--- src/rtl/lbist_pkg.sv ---
// Shared LBIST definitions: session FSM states and the default MISR/LFSR polynomial constants.
package lbist_pkg;

    typedef enum logic [1:0] {
        IDLE  = 2'd0,
        RUN   = 2'd1,
        CHECK = 2'd2,
        DONE  = 2'd3
    } lbist_state_t;

    // x^16 + x^5 + x^3 + x^2 + 1, shared with the pattern-generator LFSR
    localparam int          LBIST_SIG_W = 16;
    localparam logic [15:0] LBIST_POLY  = 16'h002D;
    localparam logic [15:0] LBIST_SEED  = 16'h0000;

endpackage

--- src/rtl/lbist_misr.sv ---
// Multiple-input signature register: Galois-style shift with polynomial feedback,
// XORing one zero-extended CUT response into the low bits per enabled cycle.
module lbist_misr
    import lbist_pkg::*;
#(
    parameter int               SIG_W = LBIST_SIG_W,
    parameter int               OUT_W = 2,
    parameter logic [SIG_W-1:0] POLY  = SIG_W'(LBIST_POLY),
    parameter logic [SIG_W-1:0] SEED  = SIG_W'(LBIST_SEED)
) (
    input  logic             clk,
    input  logic             rst,
    input  logic             load,
    input  logic             en,
    input  logic [OUT_W-1:0] din,
    output logic [SIG_W-1:0] sig
);

    logic [SIG_W-1:0] feedback;
    logic [SIG_W-1:0] din_ext;
    logic [SIG_W-1:0] sig_next;

    always_comb begin
        feedback = sig[SIG_W-1] ? POLY : '0;
        din_ext  = SIG_W'(din);
        sig_next = {sig[SIG_W-2:0], 1'b0} ^ feedback ^ din_ext;
    end

    // load wins over en so a session restart never mixes in a stray response
    always_ff @(posedge clk or posedge rst) begin
        if (rst) begin
            sig <= SEED;
        end else if (load) begin
            sig <= SEED;
        end else if (en) begin
            sig <= sig_next;
        end
    end

endmodule

--- src/rtl/lbist_misr_ctrl.sv ---
// Response-side LBIST controller: sequences a fixed-length session, paces the pattern
// generator, compacts CUT responses in the MISR and compares against a golden signature.
module lbist_misr_ctrl
    import lbist_pkg::*;
#(
    parameter int               OUT_W   = 2,
    parameter int               SIG_W   = LBIST_SIG_W,
    parameter int               NUM_PAT = 32,
    parameter logic [SIG_W-1:0] POLY    = SIG_W'(LBIST_POLY),
    parameter logic [SIG_W-1:0] SEED    = SIG_W'(LBIST_SEED),
    parameter logic [SIG_W-1:0] GOLDEN  = '0
) (
    input  logic             clk,
    input  logic             rst,
    input  logic             start,
    input  logic             resp_valid,
    input  logic [OUT_W-1:0] resp,
    output logic             pat_en,
    output logic             busy,
    output logic             done,
    output logic             pass,
    output logic [SIG_W-1:0] signature
);

    localparam int               CNT_W    = $clog2(NUM_PAT + 1);
    localparam logic [CNT_W-1:0] LAST_CNT = CNT_W'(NUM_PAT - 1);

    lbist_state_t     state;
    lbist_state_t     state_next;
    logic [CNT_W-1:0] count;
    logic             misr_load;
    logic             misr_en;

    lbist_misr #(
        .SIG_W (SIG_W),
        .OUT_W (OUT_W),
        .POLY  (POLY),
        .SEED  (SEED)
    ) u_misr (
        .clk  (clk),
        .rst  (rst),
        .load (misr_load),
        .en   (misr_en),
        .din  (resp),
        .sig  (signature)
    );

    always_comb begin
        state_next = state;
        misr_load  = 1'b0;
        misr_en    = 1'b0;
        case (state)
            IDLE, DONE: begin
                if (start) begin
                    state_next = RUN;
                    misr_load  = 1'b1;
                end
            end
            RUN: begin
                if (resp_valid) begin
                    misr_en = 1'b1;
                    if (count == LAST_CNT) begin
                        state_next = CHECK;
                    end
                end
            end
            CHECK: begin
                state_next = DONE;
            end
            default: begin
                state_next = IDLE;
            end
        endcase
    end

    always_ff @(posedge clk or posedge rst) begin
        if (rst) begin
            state <= IDLE;
        end else begin
            state <= state_next;
        end
    end

    // The final response is counted on the same edge that leaves RUN, so count never exceeds NUM_PAT
    always_ff @(posedge clk or posedge rst) begin
        if (rst) begin
            count <= '0;
        end else if (misr_load) begin
            count <= '0;
        end else if (misr_en) begin
            count <= count + CNT_W'(1);
        end
    end

    // Status flags are decoded from the next state so every output comes straight off a flop
    always_ff @(posedge clk or posedge rst) begin
        if (rst) begin
            pat_en <= 1'b0;
            busy   <= 1'b0;
            done   <= 1'b0;
            pass   <= 1'b0;
        end else begin
            pat_en <= (state_next == RUN);
            busy   <= (state_next == RUN) || (state_next == CHECK);
            done   <= (state_next == DONE);
            if (misr_load) begin
                pass <= 1'b0;
            end else if (state == CHECK) begin
                pass <= (signature == GOLDEN);
            end
        end
    end

endmodule

--- config.mk ---
export PLATFORM = asap7
export DESIGN_NAME = lbist_misr_ctrl
export DESIGN_NICKNAME = d
export VERILOG_FILES = /design/src/rtl/lbist_pkg.sv /design/src/rtl/lbist_misr.sv /design/src/rtl/lbist_misr_ctrl.sv
export SDC_FILE = /design/constraint.sdc
export NUM_CORES = 1
export LEC_CHECK = 0
export BUFFER_PORTS_ARGS = -buffer_cell BUFx2_ASAP7_75t_R
export CAP_MARGIN = 15
export CORE_ASPECT_RATIO = 0.75
export CORE_MARGIN = 1.2
export CORE_UTILIZATION = 45
export CORNER = TC
export DETAILED_ROUTE_END_ITERATION = 12
export HOLD_SLACK_MARGIN = 5.0
export PLACE_DENSITY = 0.69
export RECOVER_POWER = 25
export SLEW_MARGIN = 20
export SYNTH_ARGS = -nofsm -noshare
export SYNTH_HDL_FRONTEND = slang
export SYNTH_SLANG_ARGS = --single-unit
--- constraint.sdc ---
# times in ps, capacitances in fF
create_clock -name clk -period 660 [get_ports clk]
set_input_delay 66 -clock clk [delete_from_list [all_inputs] [get_ports clk]]
set_output_delay 66 -clock clk [all_outputs]
set_load 0.5 [all_outputs]
==> impl_metrics.toml, run 1 <==
[cts]
cts_tree = "done"
cts_setup_buffers = 0
clock-sinks = 28
clk_pin_slew_worst_paths_ps = 46
cts_resized = 0
cts_buffers = 3
htreeDepth = 1
hold_buffers = 0
cts-root-buf = "BUFx2"
insertion_delay_ps = 52
cts_buffer_depth = 2

[synth]
synthCells = 137
syn_avg_cell_area_um2 = 0.149
syn_area_um2 = 20.5
yosysWarnings = 1
synth_cell_types = 24
ys_ff_latch = 28
ys_seq_area_share_pct = 51.9

[timing]
clock.fmax_mhz = 2960
slew_violations = 0
rsz0062_at_grt = "no"
fin_crit_sh_pct = 51.2
fin_ws_ps = 322
setup-tns-final_ps = 0
tightest_slew_ps = 240
slew_headroom_pct = 24.9
finalCriticalPeriod_ps = 338
setup_viol = 0
fin_skew_ps = 5.49
hold_violations = 0

[routing]
wirelength_um = 336
vias_per_cell = 5.87
wl_per_cell_um = 1.47
ant_nets = 0
firstDrtPassIters = 4
drtIter0Drc = 33
route.detailed.drc = 0
num_vias = 1339

[critical_path]
cpLargestDelayFamily = "simple AND/OR/NAND/NOR gates"
path_cells = "INVx1 > AND3x1 > XNOR2x2 > AND2x2"
cp.required_ps = 700
crit_buf_inv = 1
crit_type = "flop to flop"
cpPeakStageDelay_ps = 127
crit_fanout = 29
start_kind = "flop"
slowest_stage = "AND3x1"
crit_arrival_ps = 378
end_kind = "flop"

[cells_and_area]
post-route-util_pct = 55.8
stdcell_count = 228
antenna_cells = 0
area_delta_synth_final_pct = 19.5
final_cell_area_um2 = 24.4
nets = 193
drive_above_1_share_pct = 38.2

[global_route]
gr-usage-m2_pct = 10.4
grt.busiest_layer = "M3"
grt_usage_pct = 5.01
m4_usage_pct = 1.53
grt_pass1_vias = 1249
use_m3_pct = 10.5
overflow = 0
grt_max_degree = 30
grt_pass1_wl_um = 545

[die]
die_w_um = 10.2
num_rows = 21
die_area_um2 = 83.9
start_util_pct = 46.7
fp.dieH_um = 8.24
core_um2 = 43.8
ios = 26

[placed_design]
place_area_um2 = 23.9
place_ws_ps = 329
io_buffers = 25
hpwl_um = 244
place_congestion = 0.525
place_inst = 222

[power]
p_per_area_nw_per_um2 = 9000
p_leak_nw = 15.6
seq_power_share_pct = 45.2
power.internal_uw = 148
switchingPower_uw = 72.3
comb_power_share_pct = 43.7
vdd_ir_drop_max_v = 0.00282
switching_share_pct = 32.9
power.clock.fraction_pct = 11.0

[job]
maxCapViolCount = 0

[outcome]
status = "finished clean"

[min_path]
min_path_type = "input port to asynchronous set/reset pin"
==> cell usage after synthesis (all sizes together) <==
library cell	n	share of area [%]
OAI21	3	1.7
TIEHI	1	0.21
DFFASRHQN	28	52
NAND2	17	7.3
NOR3	1	0.78
XOR2	3	2.4
XNOR2	4	3.1
AO21	2	0.86
MAJ	1	0.64
BUF	9	3.8
OA211	19	11
OA21	4	2.0
OR2	5	2.3
INV	26	5.6
OR4	1	0.50
AND3	2	0.86
AND5	2	1.1
AND2	3	1.3
OR3	3	1.3
AND4	3	1.5
==> area by class of cell <==
type / instances / area [µm²]
inverter: 26 / 1.15
multi-input combinational: 73 / 7.86
tap: 42 / 1.22
clock buffer: 4 / 0.394
sequential: 28 / 10.6
timing repair buffer: 27 / 1.97
tie: 28 / 1.22
fill: 235 / 19.3
==> state kept, by name (all words and copies together), names as in the netlist <==
register	flops
count	6
u_misr.sig	16
pat_en	1
busy	1
pass	1
done	1
state	2
==> cells by family (layout without fill, tap and decap cells) <==
kind of cell               count (synthesis)  count (layout)  synth area share [%]
DFF                                       28              28                  51.9
AOI/OAI and AO/OA                         28              28                  15.4
buffers and inverters                     35              57                  9.48
other                                      1              28                 0.214
xor gates and xnor gates                   7               7                  5.49
and+or+nand+nor                           37              37                  16.9
adders and majority gates                  1               1                 0.641
==> worst register-to-register path: stages, from the launching register on <==
cell,delay (ps)
DFFASRHQNx1,88
INVx1,29
AND3x1,127
XNOR2x2,63
AND2x2,21
==> power groups by stage <==
| stage | combinational (mW) | clock, mW | sequential (mW) |
|---|---|---|---|
| 2_1_floorplan | 0.0808 | 0 | 0.0970 |
| 3_3_place_gp | 0.0949 | 0 | 0.102 |
| 3_5_place_dp | 0.0965 | 0 | 0.102 |
| 4_1_cts | 0.0970 | 0.0248 | 0.0997 |
| 5_1_grt | 0.102 | 0.0259 | 0.101 |
| 6_report | 0.0962 | 0.0243 | 0.0995 |
==> layout by cell type (no fill, tap or decap), types with 2 or more instances in the layout <==
cell         instances
AND2x2               3
AND3x1               2
AND4x1               3
AND5x1               2
AO21x1               2
BUFx2               30
DFFASRHQNx1         28
INVx1               25
NAND2x1             17
OA211x2             19
OA21x2               4
OAI21x1              3
OR2x2                4
OR3x1                3
TIEHIx1             28
XNOR2x2              4
XOR2x2               3
==> path summary, 6_finish.rpt <==
kind / start / slack [ps] / to / cells past startpoint
worst max-delay path: state[0] / 322 / count[0] / 4
worst max register to register: state[0] / 322 / count[0] / 4
max in group asynchronous: rst / 529 / count[3] / 4
min in group clk: start / 34 / state[0] / 2
worst min register to register: count[2] / 69 / count[2] / 2
worst min-delay path: rst / 12 / u_misr.sig[8] / 2
==> through the flow <==
stage / total power [mW] / hold slack [ps]
after floorplan: 0.178 / 68.6
after global placement: 0.196 / 70.4
after detailed placement: 0.198 / 71.5
after CTS: 0.221 / 32.2
after global routing: 0.229 / 9.48
final: 0.220 / 12.0
==> per-layer routing <==
layer	wire length (µm)	vias to the layer above	share of wire [%]
M3	162	66	48
M5	18	0	5.4
M2	129	741	38
M1	-	512	-
M4	25	20	7.4
M7	0	-	0
M6	0	0	0
Power figures use the tool's default switching activity.
==> inputs of run 2 (changes only) <==
Settings changed: ABC_AREA from default to 1, PLACE_DENSITY 0.69 to 0.71.
Clock period 660 ps to 275 ps, I/O delays scaled along.
==> run 2 against run 1 <==
Against the previous run:
- clock power grew 84%
- sequential power up 120%
- final area rose by 10%
- critical path type unchanged
- largest cell class unchanged
- highest routed layer unchanged
==> impl_metrics.toml, run 2 <==
[outcome]
status = "finished clean"

[critical_path]
end_kind = "flop"
reg2reg_to = "count[1]"
cp.required_ps = 312
worstRegToRegCells = 4
crit_arrival_ps = 274
crit_type = "flop to flop"
reg2reg_slack_ps = 37
crit_fanout = 10
reg2reg_from = "state[1]"
start_kind = "flop"

[timing]
clock.fmax_mhz = 4210
hold_violations = 0
fin_skew_ps = 5.95
slew_violations = 0
rsz0062_at_grt = "no"
setup-tns-final_ps = 0
fin_ws_ps = 37.3
setup_viol = 0
finalCriticalPeriod_ps = 238
fin_crit_sh_pct = 86.4
tightest_slew_ps = 125
slew_headroom_pct = 61.1

[cells_and_area]
final_cell_mix = "INVx1 (31), BUFx2 (31), DFFASRHQNx1 (28), TIEHIx1 (28), NAND2x1 (27)"
nets = 219
antenna_cells = 0
largest_reg_flops = 16
post-route-util_pct = 56.0
reg_top3 = "u_misr.sig (16), count (6), state (2)"
area_delta_synth_final_pct = 20.2
drive_above_1_share_pct = 25.1
top_register = "u_misr.sig"

[synth]
ys_seq_area_share_pct = 47.3
syn_avg_cell_area_um2 = 0.147
synth_area_leaders = "DFFASRHQNx1 (47%), OAI21x1 (12%), NAND2x1 (11%)"
syn_area_um2 = 22.4
ys_ff_latch = 28
synth.most_common_cell = "INVx1"
async_reset_ff_share_pct = 100
netlist_top_cells_count = "INVx1 (31), DFFASRHQNx1 (28), NAND2x1 (27), OAI21x1 (23)"
yosysTopAreaCell = "DFFASRHQNx1"
yosysWarnings = 1
synthCells = 153
synth_cell_types = 23
synth_top_area_share_pct = 47.3
synthFlopType = "DFFASRHQNx1"

[placed_design]
io_buffers = 25
hpwl_um = 270
place_congestion = 0.513
place_ws_ps = 39.3

[routing]
wirelength_um = 340
wl_per_cell_um = 1.33
drtIter0Drc = 2
firstDrtPassIters = 3
route.detailed.drc = 0
vias_per_cell = 5.31
num_vias = 1355
ant_nets = 0

[global_route]
grt_pass1_vias = 1295
grt_pass1_wl_um = 588
overflow = 0
grt_usage_pct = 5.14
grt_max_degree = 29

[power]
p_leak_nw = 17.2
p_total_uw = 494
vdd_ir_drop_max_v = 0.00626
p_per_area_nw_per_um2 = 18300

[job]
maxCapViolCount = 0

[min_path]
holdPathEnd = "u_misr.sig[0]"
hp-start = "resp[0]"
hold_depth = 4
min_path_type = "input port to flop"

[die]
start_util_pct = 46.6
ios = 26
die_area_um2 = 89.8
fp.dieH_um = 8.51
die_w_um = 10.6
num_rows = 22
core_um2 = 48.1

[cts]
cts_buffers = 3
cts_tree = "done"
cts_resized = 0
cts_setup_buffers = 0
clk_pin_slew_worst_paths_ps = 42
hold_buffers = 2
insertion_delay_ps = 51
clock-sinks = 28
cts-root-buf = "BUFx2"
htreeDepth = 1
cts_buffer_depth = 2
run 2: cell types whose count changed after synthesis, moves of 6 or more:
| cell | delta |
|---|---|
| OAI21x1 | +20 |
| OA211x2 | -19 |
| NAND2x1 | +10 |
| INVx1 | +6 |
| NOR2x1 | +6 |
run 2: worst max path at each step:
stage              from             end  slack, ps  cells after the start
6_report       state[1]        count[1]         37                      4
5_1_grt        state[1]        count[1]         26                      4
4_1_cts        state[1]        count[1]         35                      4
3_5_place_dp   state[1]        count[5]         39                      6
3_3_place_gp   state[1]          pat_en         42                      4
2_1_floorplan  state[1]  u_misr.sig[11]         24                      6
run 2: where the power goes:
| part | internal (mW) | switching [mW] |
|---|---|---|
| combinational | 0.110 | 0.119 |
| sequential | 0.168 | 0.0519 |
| clock | 0.0115 | 0.0332 |
run 2: kinds of logic (layout without fill, tap and decap cells):
family	count (synthesis)	after routing	share of synthesized area, %
simple gates	53	53	24.7
xor+xnor	6	6	4.29
flops	28	28	47.3
buf+inv	37	68	9.04
other cells	1	28	0.195
compound gates	28	28	14.4
run 2: routing by layer:
metal  GRT usage [%]  up-vias  wire, µm
M1                 -      548         -
M2              12.2      732       144
M3              9.75       59       157
M4              1.58       16        21
M5              1.57        0        16
M6                 0        0         0
M7                 0        -         0
run 2: final cells by class:
class | instances | area, µm²
Fill cell | 288 | 21.2
Sequential cell | 28 | 10.6
Multi-Input combinational cell | 87 | 9.74
Timing Repair Buffer | 31 | 2.30
Inverter | 34 | 1.57
Tap cell | 44 | 1.28
Tie cell | 28 | 1.22
Clock buffer | 3 | 0.219
run 2: per-stage QoR:
stage	hold slack [ps]	cell area, µm²	cells
6_report	16.7	27.0	255
5_1_grt	14.1	27.0	255
4_1_cts	15.8	27.0	255
3_5_place_dp	58.3	26.6	250
3_3_place_gp	58.9	26.6	250
2_1_floorplan	45.8	23.6	180
run 2: critical path: stages, from the launching register on:
cell         delay [ps]
DFFASRHQNx1          93
NAND3x2              56
NOR2x1               34
AND2x2               29
NOR2x1               10
==> inputs of run 3 (changes only) <==
Settings changed: BUFFER_PORTS_ARGS -buffer_cell BUFx2_ASAP7_75t_R to -buffer_cell BUFx4_ASAP7_75t_R.
==> run 3 against run 2 <==
Against the previous run:
- clock power shrank 2%
- global-route usage is essentially flat
- clock skew shrank 0.61 ps
- routed wire length grew 3.2%
- worst hold slack lost 8.3 ps
- via count grew 3.6%
- sequential cell count is the same
- core utilization grew 1.2 points
- setup slack lost 12 ps
- register-to-register slack lost 12 ps
- largest power group unchanged
==> impl_metrics.toml, run 3 (synthesis results as in run 2) <==
[timing]
hold_violations = 0
fin_crit_sh_pct = 90.8
slew_headroom_pct = 67.7
tightest_slew_ps = 103
slew_violations = 0
setup_viol = 0
rsz0062_at_grt = "no"
setup-tns-final_ps = 0
finalCriticalPeriod_ps = 250
fin_ws_ps = 25.4
fin_skew_ps = 5.34
clock.fmax_mhz = 4010

[cells_and_area]
nets = 217
final_common_cell = "INVx1"
final_cell_mix = "INVx1 (31), DFFASRHQNx1 (28), TIEHIx1 (28)"
top_register = "u_misr.sig"
area_delta_synth_final_pct = 22.8
reg_top3 = "u_misr.sig (16), count (6), state (2)"
antenna_cells = 0
stdcell_count = 253
final_cell_area_um2 = 27.5
num-fill-cells = 266
largest_reg_flops = 16
drive_above_1_share_pct = 24.4
seqCellArea_um2 = 10.6
multiInputGateArea_um2 = 9.74

[die]
core_um2 = 48.1
fp.dieH_um = 8.51
die_area_um2 = 89.8
start_util_pct = 46.6
num_rows = 22
ios = 26
die_w_um = 10.6

[routing]
firstDrtPassIters = 2
vias_per_cell = 5.55
route.detailed.drc = 0
drtIter0Drc = 1
dr_wl_m3_um = 171
wl_per_cell_um = 1.39
drt-m2-wl_um = 146
num_vias = 1404
wirelength_um = 351
ant_nets = 0
wl_m4_um = 19

[global_route]
grt_pass1_wl_um = 597
grt_usage_pct = 5.17
overflow = 0
grt_pass1_vias = 1345
grt_max_degree = 18

[critical_path]
cpPeakStageDelay_ps = 94
end_kind = "flop"
cp.required_ps = 306
crit_type = "flop to flop"
worstRegToRegCells = 4
slowest_stage = "DFFASRHQNx1"
crit_fanout = 16
crit_buf_inv = 1
reg2reg_to = "u_misr.sig[8]"
reg2reg_slack_ps = 25
reg2reg_from = "state[1]"
cpLargestDelayFamily = "flip-flops"
path_cells = "NAND3x2 > NAND2x2 > BUFx3 > OAI21x1"
crit_arrival_ps = 280
start_kind = "flop"

[placed_design]
place_area_um2 = 27.3
hpwl_um = 278
place_inst = 249
place_ws_ps = 32.3
io_buffers = 25
place_congestion = 0.520

[cts]
clk_pin_slew_worst_paths_ps = 44
clock-sinks = 28
insertion_delay_ps = 50
cts_buffers = 3
cts_tree = "done"
cts_buffer_depth = 2
htreeDepth = 1
cts-root-buf = "BUFx2"

[min_path]
hold_depth = 3
holdPathEnd = "done"
hp-start = "start"
min_path_type = "input port to flop"

[power]
vdd_ir_drop_max_v = 0.00619
p_per_area_nw_per_um2 = 18700
p_leak_nw = 18.7

[job]
maxCapViolCount = 0

[outcome]
status = "finished clean"
-- run 3: changes by cell type in the layout (fill, tap and decap cells not counted) --
cell / previous run / this run
BUFx4: 0 / 25
BUFx3: 3 / 2
BUFx2: 31 / 5
-- run 3: power breakdown --
part / switching (mW) / total [mW] / internal (mW)
Clock: 0.0325 / 0.0440 / 0.0115
Sequential: 0.0520 / 0.220 / 0.168
Combinational: 0.120 / 0.249 / 0.130
Total: 0.204 / 0.514 / 0.309
-- run 3: worst min-delay path: stages --
cell    delay, ps
BUFx4          20
AO21x1         24
INVx1           9
-- run 3: routing by layer --
layer,track usage [%],share of wire (%)
M2,11.7,42
M3,10.3,49
M4,1.71,5.4
M5,1.38,3.7
M6,0,0
M7,0,0
-- run 3: final cells by class --
class	instances	area share (%)
clock buffers	3	0.794
inverters	34	5.72
multi-input cells	87	35.4
flip-flops and latches	28	38.6
well taps	44	4.66
tie cells	28	4.45
repair buffers	29	10.4
-- run 3: worst max-delay path by stage --
stage          slack (ps)     start  cells past startpoint        endpoint
2_1_floorplan          24  state[1]                      6  u_misr.sig[11]
3_3_place_gp           37  state[1]                      4   u_misr.sig[5]
3_5_place_dp           32  state[1]                      4  u_misr.sig[11]
4_1_cts                29  state[1]                      4   u_misr.sig[2]
5_1_grt                21  state[1]                      4   u_misr.sig[2]
6_report               25  state[1]                      4   u_misr.sig[8]
-- run 3: stage by stage --
step	utilization, %	hold WS [ps]	total power [mW]
CTS	57.2	8.94	0.518
global placement	56.6	58.3	0.472
global route	57.2	9.12	0.539
floorplan	-	45.8	0.403
detailed placement	56.6	59.4	0.476
finish	57.2	8.45	0.514
-- run 3: repair_timing --
item,CTS,global route
resized for setup,0,0
hold buffers,1,0
setup buffers,0,0
hold endpoints to repair,11,0
